`config.mk`:
```
export PLATFORM = asap7
export DESIGN_NAME = global_vel_arbiter
export DESIGN_NICKNAME = d
export VERILOG_FILES = /design/src/rtl/global_vel_arbiter.sv
export SDC_FILE = /design/constraint.sdc
export NUM_CORES = 1
export LEC_CHECK = 0
export ABC_AREA = 1
export CORE_MARGIN = 1.2
export CORE_UTILIZATION = 35
export CORNER = BC
export DETAILED_ROUTE_END_ITERATION = 8
export DONT_BUFFER_PORTS = 1
export HOLD_SLACK_MARGIN = 10.0
export PLACE_DENSITY = 0.52
export REMOVE_ABC_BUFFERS = 1
export SYNTH_ARGS = -nofsm -noshare
export SYNTH_HDL_FRONTEND = slang
export SYNTH_SLANG_ARGS = --single-unit
```
`constraint.sdc`:
```
# times in ps, capacitances in fF
create_clock -name GLOBAL_VEL_ARBITER_CLOCK_50 -period 320 [get_ports GLOBAL_VEL_ARBITER_CLOCK_50]
set_input_delay 32 -clock GLOBAL_VEL_ARBITER_CLOCK_50 [delete_from_list [all_inputs] [get_ports GLOBAL_VEL_ARBITER_CLOCK_50]]
set_output_delay 32 -clock GLOBAL_VEL_ARBITER_CLOCK_50 [all_outputs]
set_load 3 [all_outputs]
```
`src/rtl/global_vel_arbiter.sv`:
```
`default_nettype none
// ============================================================================
// Module   : global_vel_arbiter
// Purpose  : Shares one GLOBAL_VELOCITY transform unit (local->global
//            velocity) between two requesters. Round-robin arbitration,
//            operand capture, unit start, watchdog-bounded wait for the
//            unit's done edge, result return with a per-requester done
//            pulse. Requests with theta outside [0, 180.0 deg] are
//            rejected without firing the unit.
// Ports    : CLOCK_50 / RESET_InLow   clock, async active-low reset
//            REQn_In / OPSn_InBus     level request + {THETA,WZ,VY,VX}
//            ACKn_Out                 operands captured (1-cycle pulse)
//            DONEn_Out                result valid (1-cycle pulse)
//            RES_OutBus / ERR_OutBus  {WZ,VY,VX} / {range_err,timeout_err}
//            BUSY_Out                 high whenever not idle
//            GV_READY_Out / GV_OPS    start pulse + operands to unit
//            GV_DONE_In / GV_RES      done flag + result from unit
// Revision : 1.0 - initial release
// ============================================================================
module global_vel_arbiter #(
    parameter int N_WIDTH        = 17,
    parameter int TIMEOUT_CYCLES = 255
) (
    input  logic                 GLOBAL_VEL_ARBITER_CLOCK_50,
    input  logic                 GLOBAL_VEL_ARBITER_RESET_InLow,
    input  logic                 GLOBAL_VEL_ARBITER_REQ0_In,
    input  logic                 GLOBAL_VEL_ARBITER_REQ1_In,
    input  logic [4*N_WIDTH-1:0] GLOBAL_VEL_ARBITER_OPS0_InBus,
    input  logic [4*N_WIDTH-1:0] GLOBAL_VEL_ARBITER_OPS1_InBus,
    output logic                 GLOBAL_VEL_ARBITER_ACK0_Out,
    output logic                 GLOBAL_VEL_ARBITER_ACK1_Out,
    output logic                 GLOBAL_VEL_ARBITER_DONE0_Out,
    output logic                 GLOBAL_VEL_ARBITER_DONE1_Out,
    output logic [3*N_WIDTH-1:0] GLOBAL_VEL_ARBITER_RES_OutBus,
    output logic [1:0]           GLOBAL_VEL_ARBITER_ERR_OutBus,
    output logic                 GLOBAL_VEL_ARBITER_BUSY_Out,
    output logic                 GLOBAL_VEL_ARBITER_GV_READY_Out,
    output logic [4*N_WIDTH-1:0] GLOBAL_VEL_ARBITER_GV_OPS_OutBus,
    input  logic                 GLOBAL_VEL_ARBITER_GV_DONE_In,
    input  logic [3*N_WIDTH-1:0] GLOBAL_VEL_ARBITER_GV_RES_InBus
);

    // 180.0 degrees in U(N,8): integer part 180, eight fraction bits
    localparam logic [N_WIDTH-1:0] c_THETA_MAX = N_WIDTH'(180 * 256);
    localparam logic [7:0]         c_TIMEOUT   = 8'(TIMEOUT_CYCLES);

    typedef enum logic [2:0] {
        S_IDLE   = 3'd0,
        S_FIRE   = 3'd1,
        S_WAIT   = 3'd2,
        S_REJECT = 3'd3,
        S_RETURN = 3'd4
    } state_t;

    state_t                 r_state;
    logic                   r_grant;      // requester currently being served
    logic                   r_rr_ptr;     // preferred requester on contention
    logic [7:0]             r_timer;
    logic                   r_done_prev;
    logic                   r_ack0;
    logic                   r_ack1;
    logic                   r_done0;
    logic                   r_done1;
    logic                   r_busy;
    logic                   r_gv_ready;
    logic [4*N_WIDTH-1:0]   r_gv_ops;
    logic [3*N_WIDTH-1:0]   r_res;
    logic [1:0]             r_err;

    logic                   w_any_req;
    logic                   w_pick;
    logic [4*N_WIDTH-1:0]   w_sel_ops;
    logic [N_WIDTH-1:0]     w_theta;
    logic                   w_theta_ok;
    logic                   w_done_edge;
    logic                   w_timer_hit;

    assign w_any_req   = GLOBAL_VEL_ARBITER_REQ0_In | GLOBAL_VEL_ARBITER_REQ1_In;
    // Contention goes to the round-robin pointer; otherwise the lone requester wins
    assign w_pick      = (GLOBAL_VEL_ARBITER_REQ0_In & GLOBAL_VEL_ARBITER_REQ1_In)
                         ? r_rr_ptr : GLOBAL_VEL_ARBITER_REQ1_In;
    assign w_sel_ops   = w_pick ? GLOBAL_VEL_ARBITER_OPS1_InBus
                                : GLOBAL_VEL_ARBITER_OPS0_InBus;
    assign w_theta     = w_sel_ops[4*N_WIDTH-1:3*N_WIDTH];
    assign w_theta_ok  = !w_theta[N_WIDTH-1] && (w_theta <= c_THETA_MAX);
    // A done level already present when WAIT starts is stale; only a fresh
    // rising edge counts as completion
    assign w_done_edge = GLOBAL_VEL_ARBITER_GV_DONE_In & ~r_done_prev;
    assign w_timer_hit = (r_timer == c_TIMEOUT);

    always_ff @(posedge GLOBAL_VEL_ARBITER_CLOCK_50 or negedge GLOBAL_VEL_ARBITER_RESET_InLow) begin
        if (!GLOBAL_VEL_ARBITER_RESET_InLow) begin
            r_state     <= S_IDLE;
            r_grant     <= 1'b0;
            r_rr_ptr    <= 1'b0;
            r_timer     <= 8'd0;
            r_done_prev <= 1'b0;
            r_ack0      <= 1'b0;
            r_ack1      <= 1'b0;
            r_done0     <= 1'b0;
            r_done1     <= 1'b0;
            r_busy      <= 1'b0;
            r_gv_ready  <= 1'b0;
            r_gv_ops    <= '0;
            r_res       <= '0;
            r_err       <= 2'b00;
        end else begin
            // Edge history tracks the unit in every state
            r_done_prev <= GLOBAL_VEL_ARBITER_GV_DONE_In;
            r_ack0      <= 1'b0;
            r_ack1      <= 1'b0;
            r_done0     <= 1'b0;
            r_done1     <= 1'b0;
            r_gv_ready  <= 1'b0;

            case (r_state)
                S_IDLE: begin
                    if (w_any_req) begin
                        r_grant  <= w_pick;
                        r_gv_ops <= w_sel_ops;
                        r_busy   <= 1'b1;
                        r_ack0   <= ~w_pick;
                        r_ack1   <= w_pick;
                        if (w_theta_ok) begin
                            r_gv_ready <= 1'b1;
                            r_timer    <= 8'd0;
                            r_state    <= S_FIRE;
                        end else begin
                            r_state    <= S_REJECT;
                        end
                    end
                end

                S_FIRE: begin
                    r_timer <= 8'd0;
                    r_state <= S_WAIT;
                end

                S_WAIT: begin
                    if (w_done_edge) begin
                        // Completion takes priority over a coincident timeout
                        r_res   <= GLOBAL_VEL_ARBITER_GV_RES_InBus;
                        r_err   <= 2'b00;
                        r_done0 <= ~r_grant;
                        r_done1 <= r_grant;
                        r_state <= S_RETURN;
                    end else if (w_timer_hit) begin
                        r_res   <= '0;
                        r_err   <= 2'b01;
                        r_done0 <= ~r_grant;
                        r_done1 <= r_grant;
                        r_state <= S_RETURN;
                    end else if (r_timer != 8'hFF) begin
                        r_timer <= r_timer + 8'd1;
                    end
                end

                S_REJECT: begin
                    r_res   <= '0;
                    r_err   <= 2'b10;
                    r_done0 <= ~r_grant;
                    r_done1 <= r_grant;
                    r_state <= S_RETURN;
                end

                S_RETURN: begin
                    r_rr_ptr <= ~r_grant;
                    r_busy   <= 1'b0;
                    r_state  <= S_IDLE;
                end

                default: begin
                    r_busy  <= 1'b0;
                    r_state <= S_IDLE;
                end
            endcase
        end
    end

    assign GLOBAL_VEL_ARBITER_ACK0_Out      = r_ack0;
    assign GLOBAL_VEL_ARBITER_ACK1_Out      = r_ack1;
    assign GLOBAL_VEL_ARBITER_DONE0_Out     = r_done0;
    assign GLOBAL_VEL_ARBITER_DONE1_Out     = r_done1;
    assign GLOBAL_VEL_ARBITER_RES_OutBus    = r_res;
    assign GLOBAL_VEL_ARBITER_ERR_OutBus    = r_err;
    assign GLOBAL_VEL_ARBITER_BUSY_Out      = r_busy;
    assign GLOBAL_VEL_ARBITER_GV_READY_Out  = r_gv_ready;
    assign GLOBAL_VEL_ARBITER_GV_OPS_OutBus = r_gv_ops;

endmodule
`default_nettype wire

```
==> flow_summary.ini, run 1 <==
[worst_setup_path]
crit_path_max_fanout = 17
path_cells = NAND2x2 > NAND2x2 > NAND2x1 > BUFx2 > NAND2x1 > NAND2x1 > NOR2x1 > NAND2x1 > OAI21x1 > AOI21x1 > OAI21x1 > NAND2x1
start_kind = register
crit_top_cell = NAND2x1
cp_num_buf_inv = 1
cpPeakStageDelay_ps = 52
critPathCaptureType = register
worstPathArrival_ps = 339
cp_top_family = simple AND/OR/NAND/NOR gates
crit_path_top_delay_cell = DFFASRHQNx1
required_ps = 366
critPathKind = register to register

[final_layout]
filler_cell_count = 1444
final_layout_size_suffix_gt1_share_pct = 40.3
diodes = 0
nets = 1556
final_util_pct = 51.7
areaGrowthSynthToFinish_pct = 44.0
instances_no_fill = 1502

[power_and_ir_drop]
p_per_area_nw_per_um2 = 27300
leakagePower_uw = 0.0686
switching_share_pct = 40.1
peakVddDrop_mv = 9.91
power_frac_clock_pct = 15.5
pwr-share-seq_pct = 31.4
intPower_uw = 2480
power_switching_uw = 1660
comb_power_share_pct = 53.1

[clock_network]
cts_max_path_buffers = 2
cts_tree = done
cts_buffers = 17
cts_num_sinks = 141
clk_pin_slew_ps = 12
clk_latency_ps = 62
cts_max_level = 4
ctsHoldBuffers = 210
cts_setup_buffers = 0
cts_root_buf = BUFx4

[synth]
ys_seq_area_share_pct = 50.6
ys_types = 22
synth.avg_cell_area_um2 = 0.137
synth_most_common_cell = INVx1
synthArstFlopShare_pct = 100
synth_top_area_share_pct = 50.6
synth-seq-cells = 141
ys_warn_count = 1
synthTopCellsByArea = DFFASRHQNx1 51%, INVx1 9.2%, AO21x1 7.2%
synth_area_um2 = 106
ys_top_cells_by_count = 221 x INVx1, 141 x DFFASRHQNx1, 87 x AO21x1
yosysTopAreaCell = DFFASRHQNx1
syn_inst = 772
synth_ff_type = DFFASRHQNx1

[outcome]
violations = hold timing, slew limit
status = complete, but fails checks

[placement]
gp_congestion = 0.563
dp_cells = 1010
port_buffers = 0
dpl.hpwl_mm = 1.94

[sta]
final.min_clock_period_ps = 293
fin_tns_setup_ps = 0
tightest_slew_ps = 361
hold-worst-slack_ps = -5.77
finalClockSkew_ps = 3.36
hold_viol = 1
max-slew-margin-rel_pct = -12.7
rsz0062_at_grt = no
fin_crit_sh_pct = 91.6
maxSlewViolCount = 43
setup_violations = 0
fmax_mhz = 3410

[detailed_routing]
m3WireLength_mm = 1.31
wl_mm = 3.03
vias = 9167
drt_iter0_markers = 226
routed-wl-m4_um = 447
ant_nets = 0
wl_m2_mm = 1.09
via_per_inst = 6.10
drc_errors = 0
routedWlPerCell_um = 2.02
drtPass1Iterations = 4

[global_routing]
grt_pass1_vias = 7470
grt_pass1_wl_mm = 4.15
grt_max_degree = 102
track_usage_pct = 8.43
gr-total-overflow = 0

[run]
cap_violations = 0

[die]
rows = 63
die_h_um = 19.8
io_pins = 319
initial_core_util_pct = 35.9
die_area_um2 = 391
core_area_um2 = 294
die_w_um = 19.8

[hold_path]
hold_class = input port to register
[sequential cells by signal (all words and copies together) (netlist names)]
register	cells
GLOBAL_VEL_ARBITER_ACK0_Out	1
GLOBAL_VEL_ARBITER_ACK1_Out	1
GLOBAL_VEL_ARBITER_BUSY_Out	1
GLOBAL_VEL_ARBITER_DONE0_Out	1
GLOBAL_VEL_ARBITER_DONE1_Out	1
GLOBAL_VEL_ARBITER_ERR_OutBus	2
GLOBAL_VEL_ARBITER_GV_OPS_OutBus	68
GLOBAL_VEL_ARBITER_GV_READY_Out	1
GLOBAL_VEL_ARBITER_RES_OutBus	51
r_done_prev	1
r_grant	1
r_rr_ptr	1
r_state	3
r_timer	8
[path summary, 6_finish.rpt]
check	slack [ps]	end	from	cells past startpoint
hold / removal	-6	r_done_prev$_DFF_PN0_	GLOBAL_VEL_ARBITER_GV_DONE_In	3
setup reg to reg	27	r_timer[6]$_DFFE_PN0P_	r_rr_ptr$_DFFE_PN0P_	12
setup / recovery	27	r_timer[6]$_DFFE_PN0P_	r_rr_ptr$_DFFE_PN0P_	12
min in group asynchronous	14	GLOBAL_VEL_ARBITER_RES_OutBus[10]$_DFFE_PN0P_	GLOBAL_VEL_ARBITER_RESET_InLow	4
hold reg to reg	47	GLOBAL_VEL_ARBITER_DONE1_Out$_DFF_PN0_	r_grant$_DFFE_PN0P_	1
max in group asynchronous	199	GLOBAL_VEL_ARBITER_GV_OPS_OutBus[54]$_DFFE_PN0P_	GLOBAL_VEL_ARBITER_RESET_InLow	4
[cells by family after synthesis]
logic type | after synthesis | synth area share, %
buf+inv | 264 | 12.5
compound gates | 219 | 23.3
flops | 141 | 50.6
simple gates | 147 | 13.5
other cells | 1 | 0.0414
[cells in the final DEF, fill, tap and decap left out]
| cell | count |
|---|---|
| BUFx2 | 463 |
| INVx1 | 220 |
| DFFASRHQNx1 | 141 |
| TIEHIx1 | 141 |
| AO21x1 | 87 |
| NOR2x1 | 56 |
| NAND2x1 | 53 |
| OAI22x1 | 51 |
| OA21x2 | 34 |
| AO221x1 | 21 |
| OAI21x1 | 20 |
| NAND3x1 | 16 |
| BUFx10 | 16 |
| AND3x1 | 10 |
| BUFx3 | 9 |
| NAND2x2 | 5 |
| AND2x2 | 5 |
| INVx3 | 5 |
| BUFx6f | 4 |
| INVx2 | 3 |
| AOI21x1 | 3 |
| OA211x2 | 2 |
| INVx5 | 2 |
| INVx4 | 2 |
| BUFx12 | 2 |
| NOR2x2 | 1 |
| AOI22x1 | 1 |
| AND4x1 | 1 |
| BUFx4 | 1 |
| BUFx8 | 1 |
[through the flow]
| step | setup slack [ps] | power (uW) | area (um^2) |
|---|---|---|---|
| after floorplan | -189 | 2680 | 108 |
| after global placement | 38.2 | 2850 | 113 |
| after detailed placement | 36.1 | 2850 | 113 |
| after CTS | 30.8 | 3770 | 134 |
| after global routing | 10.8 | 4300 | 152 |
| final | 27.0 | 4150 | 152 |
[area by class of cell]
cell class | count | area (um^2) | share of cell area [%]
sequential | 141 | 53.5 | 35.2
multi-input combinational | 366 | 39.0 | 25.7
timing repair buffer | 474 | 35.1 | 23.1
inverter | 223 | 9.80 | 6.45
tie | 141 | 6.17 | 4.06
clock buffer | 22 | 4.05 | 2.67
tap | 126 | 3.67 | 2.42
clock inverter | 9 | 0.744 | 0.489
[worst reg2reg max path: stages, from the launching register on]
cell	delay, ps
DFFASRHQNx1	52
NAND2x2	33
NAND2x2	39
NAND2x1	17
BUFx2	16
NAND2x1	10
NAND2x1	13
NOR2x1	9
NAND2x1	15
OAI21x1	10
AOI21x1	35
OAI21x1	16
NAND2x1	12
[per-layer routing]
layer  up-vias  global-route usage [%]  share of wire [%]
M7           -                       0                  0
M6           0                       0                  0
M5           0                    3.38                6.0
M4         153                    5.49                 15
M3         739                    14.1                 43
M2        4828                    19.2                 36
M1        3447                       -                  -
[power groups by stage]
| stage | sequential [uW] | clock (uW) | combinational (uW) |
|---|---|---|---|
| after CTS | 1290 | 655 | 1820 |
| after global routing | 1310 | 676 | 2310 |
| after floorplan | 1280 | 0 | 1400 |
| after global placement | 1300 | 0 | 1540 |
| final | 1300 | 642 | 2200 |
| after detailed placement | 1310 | 0 | 1540 |
Note: power is estimated with default switching activity, not from simulation.
==> run 2: changes to the inputs <==
--- a/config.mk
+++ b/config.mk
@@ -12,7 +12,7 @@
 export DETAILED_ROUTE_END_ITERATION = 8
 export DONT_BUFFER_PORTS = 1
 export HOLD_SLACK_MARGIN = 10.0
-export PLACE_DENSITY = 0.52
+export PLACE_DENSITY = 0.55
 export REMOVE_ABC_BUFFERS = 1
 export SYNTH_ARGS = -nofsm -noshare
 export SYNTH_HDL_FRONTEND = slang
==> run 2 against run 1 <==
  * Sequential power hardly changed
  * Design area grew 0.53%
  * Register-to-register slack got worse by 8 ps
  * Critical path depth down 3
  * Die area is the same
  * Global-route usage increased by 0.069 points
  * Clock skew up 0.89 ps
  * The flow now finishes without violations
  * Largest power group unchanged
  * First-iteration DRC count down 19%
  * Cell count grew 0.13%
  * Sequential cell count is the same
  * Critical endpoint is now GLOBAL_VEL_ARBITER_GV_OPS_OutBus[38]$_DFFE_PN0P_
  * Critical path type unchanged
==> flow_summary.ini, run 2 (synthesis results as in run 1) <==
[outcome]
status = finished clean

[placement]
gp_congestion = 0.571
dpl.hpwl_mm = 1.90
port_buffers = 0
dpl-instance-area_um2 = 114

[die]
io_pins = 319
die_h_um = 19.8
core_area_um2 = 294
die_w_um = 19.8
rows = 63
die_area_um2 = 391
initial_core_util_pct = 35.9

[power_and_ir_drop]
finalPower_uw = 4190
leakagePower_uw = 0.0689
p_per_area_nw_per_um2 = 27400
peakVddDrop_mv = 9.49
power_switching_uw = 1710
power_frac_clock_pct = 15.8
pwr-share-seq_pct = 31.1
intPower_uw = 2480
comb_power_share_pct = 53.0
switching_share_pct = 40.8

[sta]
maxSlewViolCount = 0
final.min_clock_period_ps = 301
tightest_slew_ps = 214
setup_violations = 0
rsz0062_at_grt = no
fmax_mhz = 3330
finalClockSkew_ps = 4.25
max-slew-margin-rel_pct = 33.0
fin_crit_sh_pct = 93.9
hold_viol = 0

[worst_setup_path]
cp_top_family = buffers and inverters
crit_path_top_delay_cell = DFFASRHQNx1
reg2reg_slack_ps = 19
r2r-start = r_state[2]$_DFFE_PN0P_
cpPeakStageDelay_ps = 55
worstPathArrival_ps = 360
critPathCaptureType = register
start_kind = register
worst_r2r_path_depth = 9
crit_path_max_fanout = 51
critPathKind = register to register
cp.depth = 9
cp_num_buf_inv = 5
path_cells = AND3x1 > INVx1 > NOR2x2 > BUFx3 > NOR2x1 > AO221x1 > BUFx2 > BUFx2 > BUFx2
r2r_end = GLOBAL_VEL_ARBITER_GV_OPS_OutBus[38]$_DFFE_PN0P_
required_ps = 379
crit_top_cell = BUFx2

[final_layout]
diodes = 0
nets = 1557
final_layout_size_suffix_gt1_share_pct = 40.4
layout_common_cells = 461 x BUFx2, 220 x INVx1, 141 x DFFASRHQNx1, 141 x TIEHIx1, 87 x AO21x1
areaGrowthSynthToFinish_pct = 44.7
final_cell_area_um2 = 153
filler_cell_count = 1412
final_common_cell = BUFx2
multi_input_area_um2 = 39.0
regArea_um2 = 53.5
largest_register_ffs = 68

[detailed_routing]
wl_mm = 3.10
drtPass1Iterations = 4
ant_nets = 0
via_per_inst = 6.17
drc_errors = 0
drt_iter0_markers = 184
routedWlPerCell_um = 2.06
vias = 9274

[clock_network]
cts_num_sinks = 141
clk_pin_slew_ps = 12
cts_tree = done
cts_setup_buffers = 0
cts_max_level = 4
cts_buffers = 17
cts_max_path_buffers = 2
cts_root_buf = BUFx4
ctsHoldBuffers = 209
clk_latency_ps = 63

[global_routing]
gr-total-overflow = 0
grt_max_degree = 111
track_usage_pct = 8.50
grt_pass1_wl_mm = 4.20
grt_pass1_vias = 7577

[run]
cap_violations = 0

[hold_path]
hold_class = input port to async pin
## run 2: cell count changes in the layout (fill, tap and decap cells not counted), sizes merged
cell,delta
CKINVDC,+2
INV,+2
BUF,-2
## run 2: final cells by class
type                       count  share of cell area [%]
tie                          141                    4.04
tap                          126                    2.40
clock buffer                  19                    2.40
sequential                   141                    35.0
multi-input combinational    366                    25.5
inverter                     223                    6.41
timing repair buffer         475                    23.1
clock inverter                13                    1.13
## run 2: worst max path at each step
stage,end,startpoint,slack (ps)
global placement,r_state[1]$_DFFE_PN0P_,r_rr_ptr$_DFFE_PN0P_,29
detailed placement,r_state[1]$_DFFE_PN0P_,r_rr_ptr$_DFFE_PN0P_,28
global route,r_state[1]$_DFFE_PN0P_,r_rr_ptr$_DFFE_PN0P_,8
floorplan,GLOBAL_VEL_ARBITER_GV_OPS_OutBus[0]$_DFFE_PN0P_,r_state[2]$_DFFE_PN0P_,-189
CTS,r_state[1]$_DFFE_PN0P_,r_rr_ptr$_DFFE_PN0P_,23
finish,GLOBAL_VEL_ARBITER_GV_OPS_OutBus[38]$_DFFE_PN0P_,r_state[2]$_DFFE_PN0P_,19
## run 2: tightest hold or removal path: cells and delay by family
kind	cells	cell delay, ps
buf+inv	3	48
## run 2: power by group through the flow
stage / combinational [uW] / sequential [uW] / clock, uW
2_1_floorplan: 1400 / 1280 / 0
3_3_place_gp: 1540 / 1310 / 0
3_5_place_dp: 1550 / 1310 / 0
4_1_cts: 1830 / 1300 / 673
5_1_grt: 2320 / 1320 / 694
6_report: 2220 / 1300 / 663
## run 2: stage by stage
step | std cells | hold slack [ps] | worst slack, ps | TNS (ps) | utilization, %
after floorplan | 871 | 15.1 | -189 | -8678 | -
after global placement | 1011 | 22.3 | 29.5 | 0 | 38.7
after detailed placement | 1011 | 22.3 | 27.7 | 0 | 38.7
after CTS | 1252 | -33.1 | 23.3 | 0 | 45.7
after global routing | 1504 | 10.0 | 8.33 | 0 | 52.0
final | 1504 | 7.62 | 19.4 | 0 | 52.0
## run 2: per-layer routing
layer / track usage [%] / routed length [um]
M7: 0 / 0
M6: 0 / 0
M5: 3.06 / 185
M4: 5.64 / 458
M3: 15.1 / 1390
M2: 18.5 / 1060
==> run 3: changes to the inputs <==
--- a/config.mk
+++ b/config.mk
@@ -6,13 +6,15 @@
 export NUM_CORES = 1
 export LEC_CHECK = 0
 export ABC_AREA = 1
+export CELL_PAD_IN_SITES_DETAIL_PLACEMENT = 1
+export CELL_PAD_IN_SITES_GLOBAL_PLACEMENT = 1
 export CORE_MARGIN = 1.2
-export CORE_UTILIZATION = 35
+export CORE_UTILIZATION = 45
 export CORNER = BC
 export DETAILED_ROUTE_END_ITERATION = 8
 export DONT_BUFFER_PORTS = 1
 export HOLD_SLACK_MARGIN = 10.0
-export PLACE_DENSITY = 0.55
+export PLACE_DENSITY = 0.81
 export REMOVE_ABC_BUFFERS = 1
 export SYNTH_ARGS = -nofsm -noshare
 export SYNTH_HDL_FRONTEND = slang
==> constraint.sdc (replaced) <==
# times in ps, capacitances in fF
create_clock -name GLOBAL_VEL_ARBITER_CLOCK_50 -period 280 [get_ports GLOBAL_VEL_ARBITER_CLOCK_50]
set_input_delay 28 -clock GLOBAL_VEL_ARBITER_CLOCK_50 [delete_from_list [all_inputs] [get_ports GLOBAL_VEL_ARBITER_CLOCK_50]]
set_output_delay 28 -clock GLOBAL_VEL_ARBITER_CLOCK_50 [all_outputs]
set_load 3 [all_outputs]
==> run 3 against run 2 <==
  * The flow now finishes with violations (hold timing)
  * Utilization grew 15 points
  * Maximum frequency grew 7.8%
  * Count of clock-buffer cells in the layout shrank 1
  * Critical path depth is the same
  * Routed wire length grew 39%
  * Cell count shrank 0.66%
  * First-iteration DRC count grew 16%
  * Die area shrank 20%
  * Non-clock buffer count grew 4
  * Global-route usage grew 3.7 points
  * Design area grew 0.47%
  * Sequential cell count is the same
==> flow_summary.ini, run 3 (synthesis results as in run 1) <==
[outcome]
status = complete, but fails checks
violations = hold timing

[worst_setup_path]
start_kind = register
required_ps = 339
critPathCaptureType = register
critPathKind = register to register
path_cells = AND3x1 > INVx1 > NOR2x2 > BUFx3 > NOR2x1 > AO221x1 > BUFx2 > BUFx2 > BUFx2
worstPathArrival_ps = 338
crit_path_top_delay_cell = DFFASRHQNx1
crit_top_cell = BUFx2
cpPeakStageDelay_ps = 51
crit_path_max_fanout = 27

[die]
die_w_um = 17.7
core_area_um2 = 230
die_h_um = 17.7
die_area_um2 = 314
initial_core_util_pct = 45.9
io_pins = 319
rows = 56

[sta]
fmax_mhz = 3590
tightest_slew_ps = 174
hold_viol = 7
finalClockSkew_ps = 7.32
final.min_clock_period_ps = 279
max-slew-margin-rel_pct = 45.6
hold-worst-slack_ps = -9.65
setup_violations = 0
maxSlewViolCount = 0
fin_crit_sh_pct = 99.6

[detailed_routing]
ant_nets = 0
drtPass1Iterations = 6
drc_errors = 0
wl_mm = 4.29
routedWlPerCell_um = 2.87
via_per_inst = 6.92
drt_iter0_markers = 213
vias = 10344

[placement]
dpl.hpwl_mm = 1.98
port_buffers = 0
gp_congestion = 0.555

[global_routing]
gr-total-overflow = 0
grt_pass1_vias = 8280
grt_pass1_wl_mm = 4.86
grt_max_degree = 77
track_usage_pct = 12.2

[clock_network]
cts_max_level = 4
clk_pin_slew_ps = 14
clk_latency_ps = 65
cts_root_buf = BUFx4
cts_num_sinks = 141
cts_tree = done
cts_max_path_buffers = 2
cts_buffers = 17

[final_layout]
areaGrowthSynthToFinish_pct = 45.4
layout_common_cells = 457 x BUFx2, 220 x INVx1, 141 x DFFASRHQNx1, 141 x TIEHIx1, 87 x AO21x1
final_layout_size_suffix_gt1_share_pct = 40.6
largest_register_ffs = 68
final_common_cell = BUFx2
diodes = 0
nets = 1561

[power_and_ir_drop]
finalPower_uw = 4890
leakagePower_uw = 0.0696
p_per_area_nw_per_um2 = 31800
peakVddDrop_mv = 8.43

[hold_path]
hold_class = input port to register

[run]
cap_violations = 0
==> run 3: metal layers <==
metal	GRT usage, %	vias to the layer above	routed length (um)
M6	0	0	0
M3	24.0	1157	2170
M4	6.93	221	644
M1	-	3458	-
M7	0	-	0
M2	24.7	5506	1230
M5	4.48	2	245
==> run 3: path summary, 6_finish.rpt <==
kind	from	to	slack, ps	cells past startpoint
max reg2reg	r_state[0]$_DFFE_PN0P_	GLOBAL_VEL_ARBITER_GV_OPS_OutBus[33]$_DFFE_PN0P_	1	9
min	GLOBAL_VEL_ARBITER_OPS0_InBus[40]	GLOBAL_VEL_ARBITER_GV_OPS_OutBus[40]$_DFFE_PN0P_	-10	3
max in group asynchronous	GLOBAL_VEL_ARBITER_RESET_InLow	GLOBAL_VEL_ARBITER_RES_OutBus[28]$_DFFE_PN0P_	193	5
max	r_state[0]$_DFFE_PN0P_	GLOBAL_VEL_ARBITER_GV_OPS_OutBus[33]$_DFFE_PN0P_	1	9
min in group asynchronous	GLOBAL_VEL_ARBITER_RESET_InLow	GLOBAL_VEL_ARBITER_RES_OutBus[43]$_DFFE_PN0P_	14	4
min reg2reg	GLOBAL_VEL_ARBITER_RES_OutBus[35]$_DFFE_PN0P_	GLOBAL_VEL_ARBITER_RES_OutBus[35]$_DFFE_PN0P_	51	2
==> run 3: stage by stage <==
step | setup TNS, ps | std cells | area (um^2) | setup slack (ps) | utilization (%)
finish | 0 | 1494 | 154 | 1.10 | 66.7
global placement | 0 | 1002 | 114 | 26.7 | 49.4
global route | -18.6 | 1494 | 154 | -4.34 | 66.7
detailed placement | 0 | 1002 | 114 | 22.1 | 49.4
floorplan | -12941 | 871 | 108 | -229 | -
CTS | 0 | 1242 | 135 | 5.35 | 58.7
==> run 3: what timing repair did <==
item | in CTS | in global routing
setup endpoints to repair | 0 | 45
hold endpoints to repair | 272 | 128
setup buffers | 0 | 1
hold buffers | 208 | 251
==> run 3: critical path, delay by kind of cell, from the launching register on <==
kind	cells	cell delay, ps
flops	1	51
buf+inv	5	108
simple gates	3	77
compound gates	1	26
==> run 3: area by class of cell <==
class | count | area (um^2)
fillers | 1896 | 76.7
flip-flops and latches | 141 | 53.5
multi-input cells | 366 | 39.0
repair buffers | 479 | 35.7
inverters | 223 | 9.81
tie cells | 141 | 6.17
clock buffers | 18 | 3.54
well taps | 112 | 3.27
clock inverters | 14 | 2.54
==> run 3: power breakdown <==
part | internal (uW) | total, uW | leakage (uW) | switching, uW
registers | 1250 | 1530 | 0.0159 | 277
clock network | 394 | 776 | 0.00455 | 381
logic | 1130 | 2580 | 0.0492 | 1460
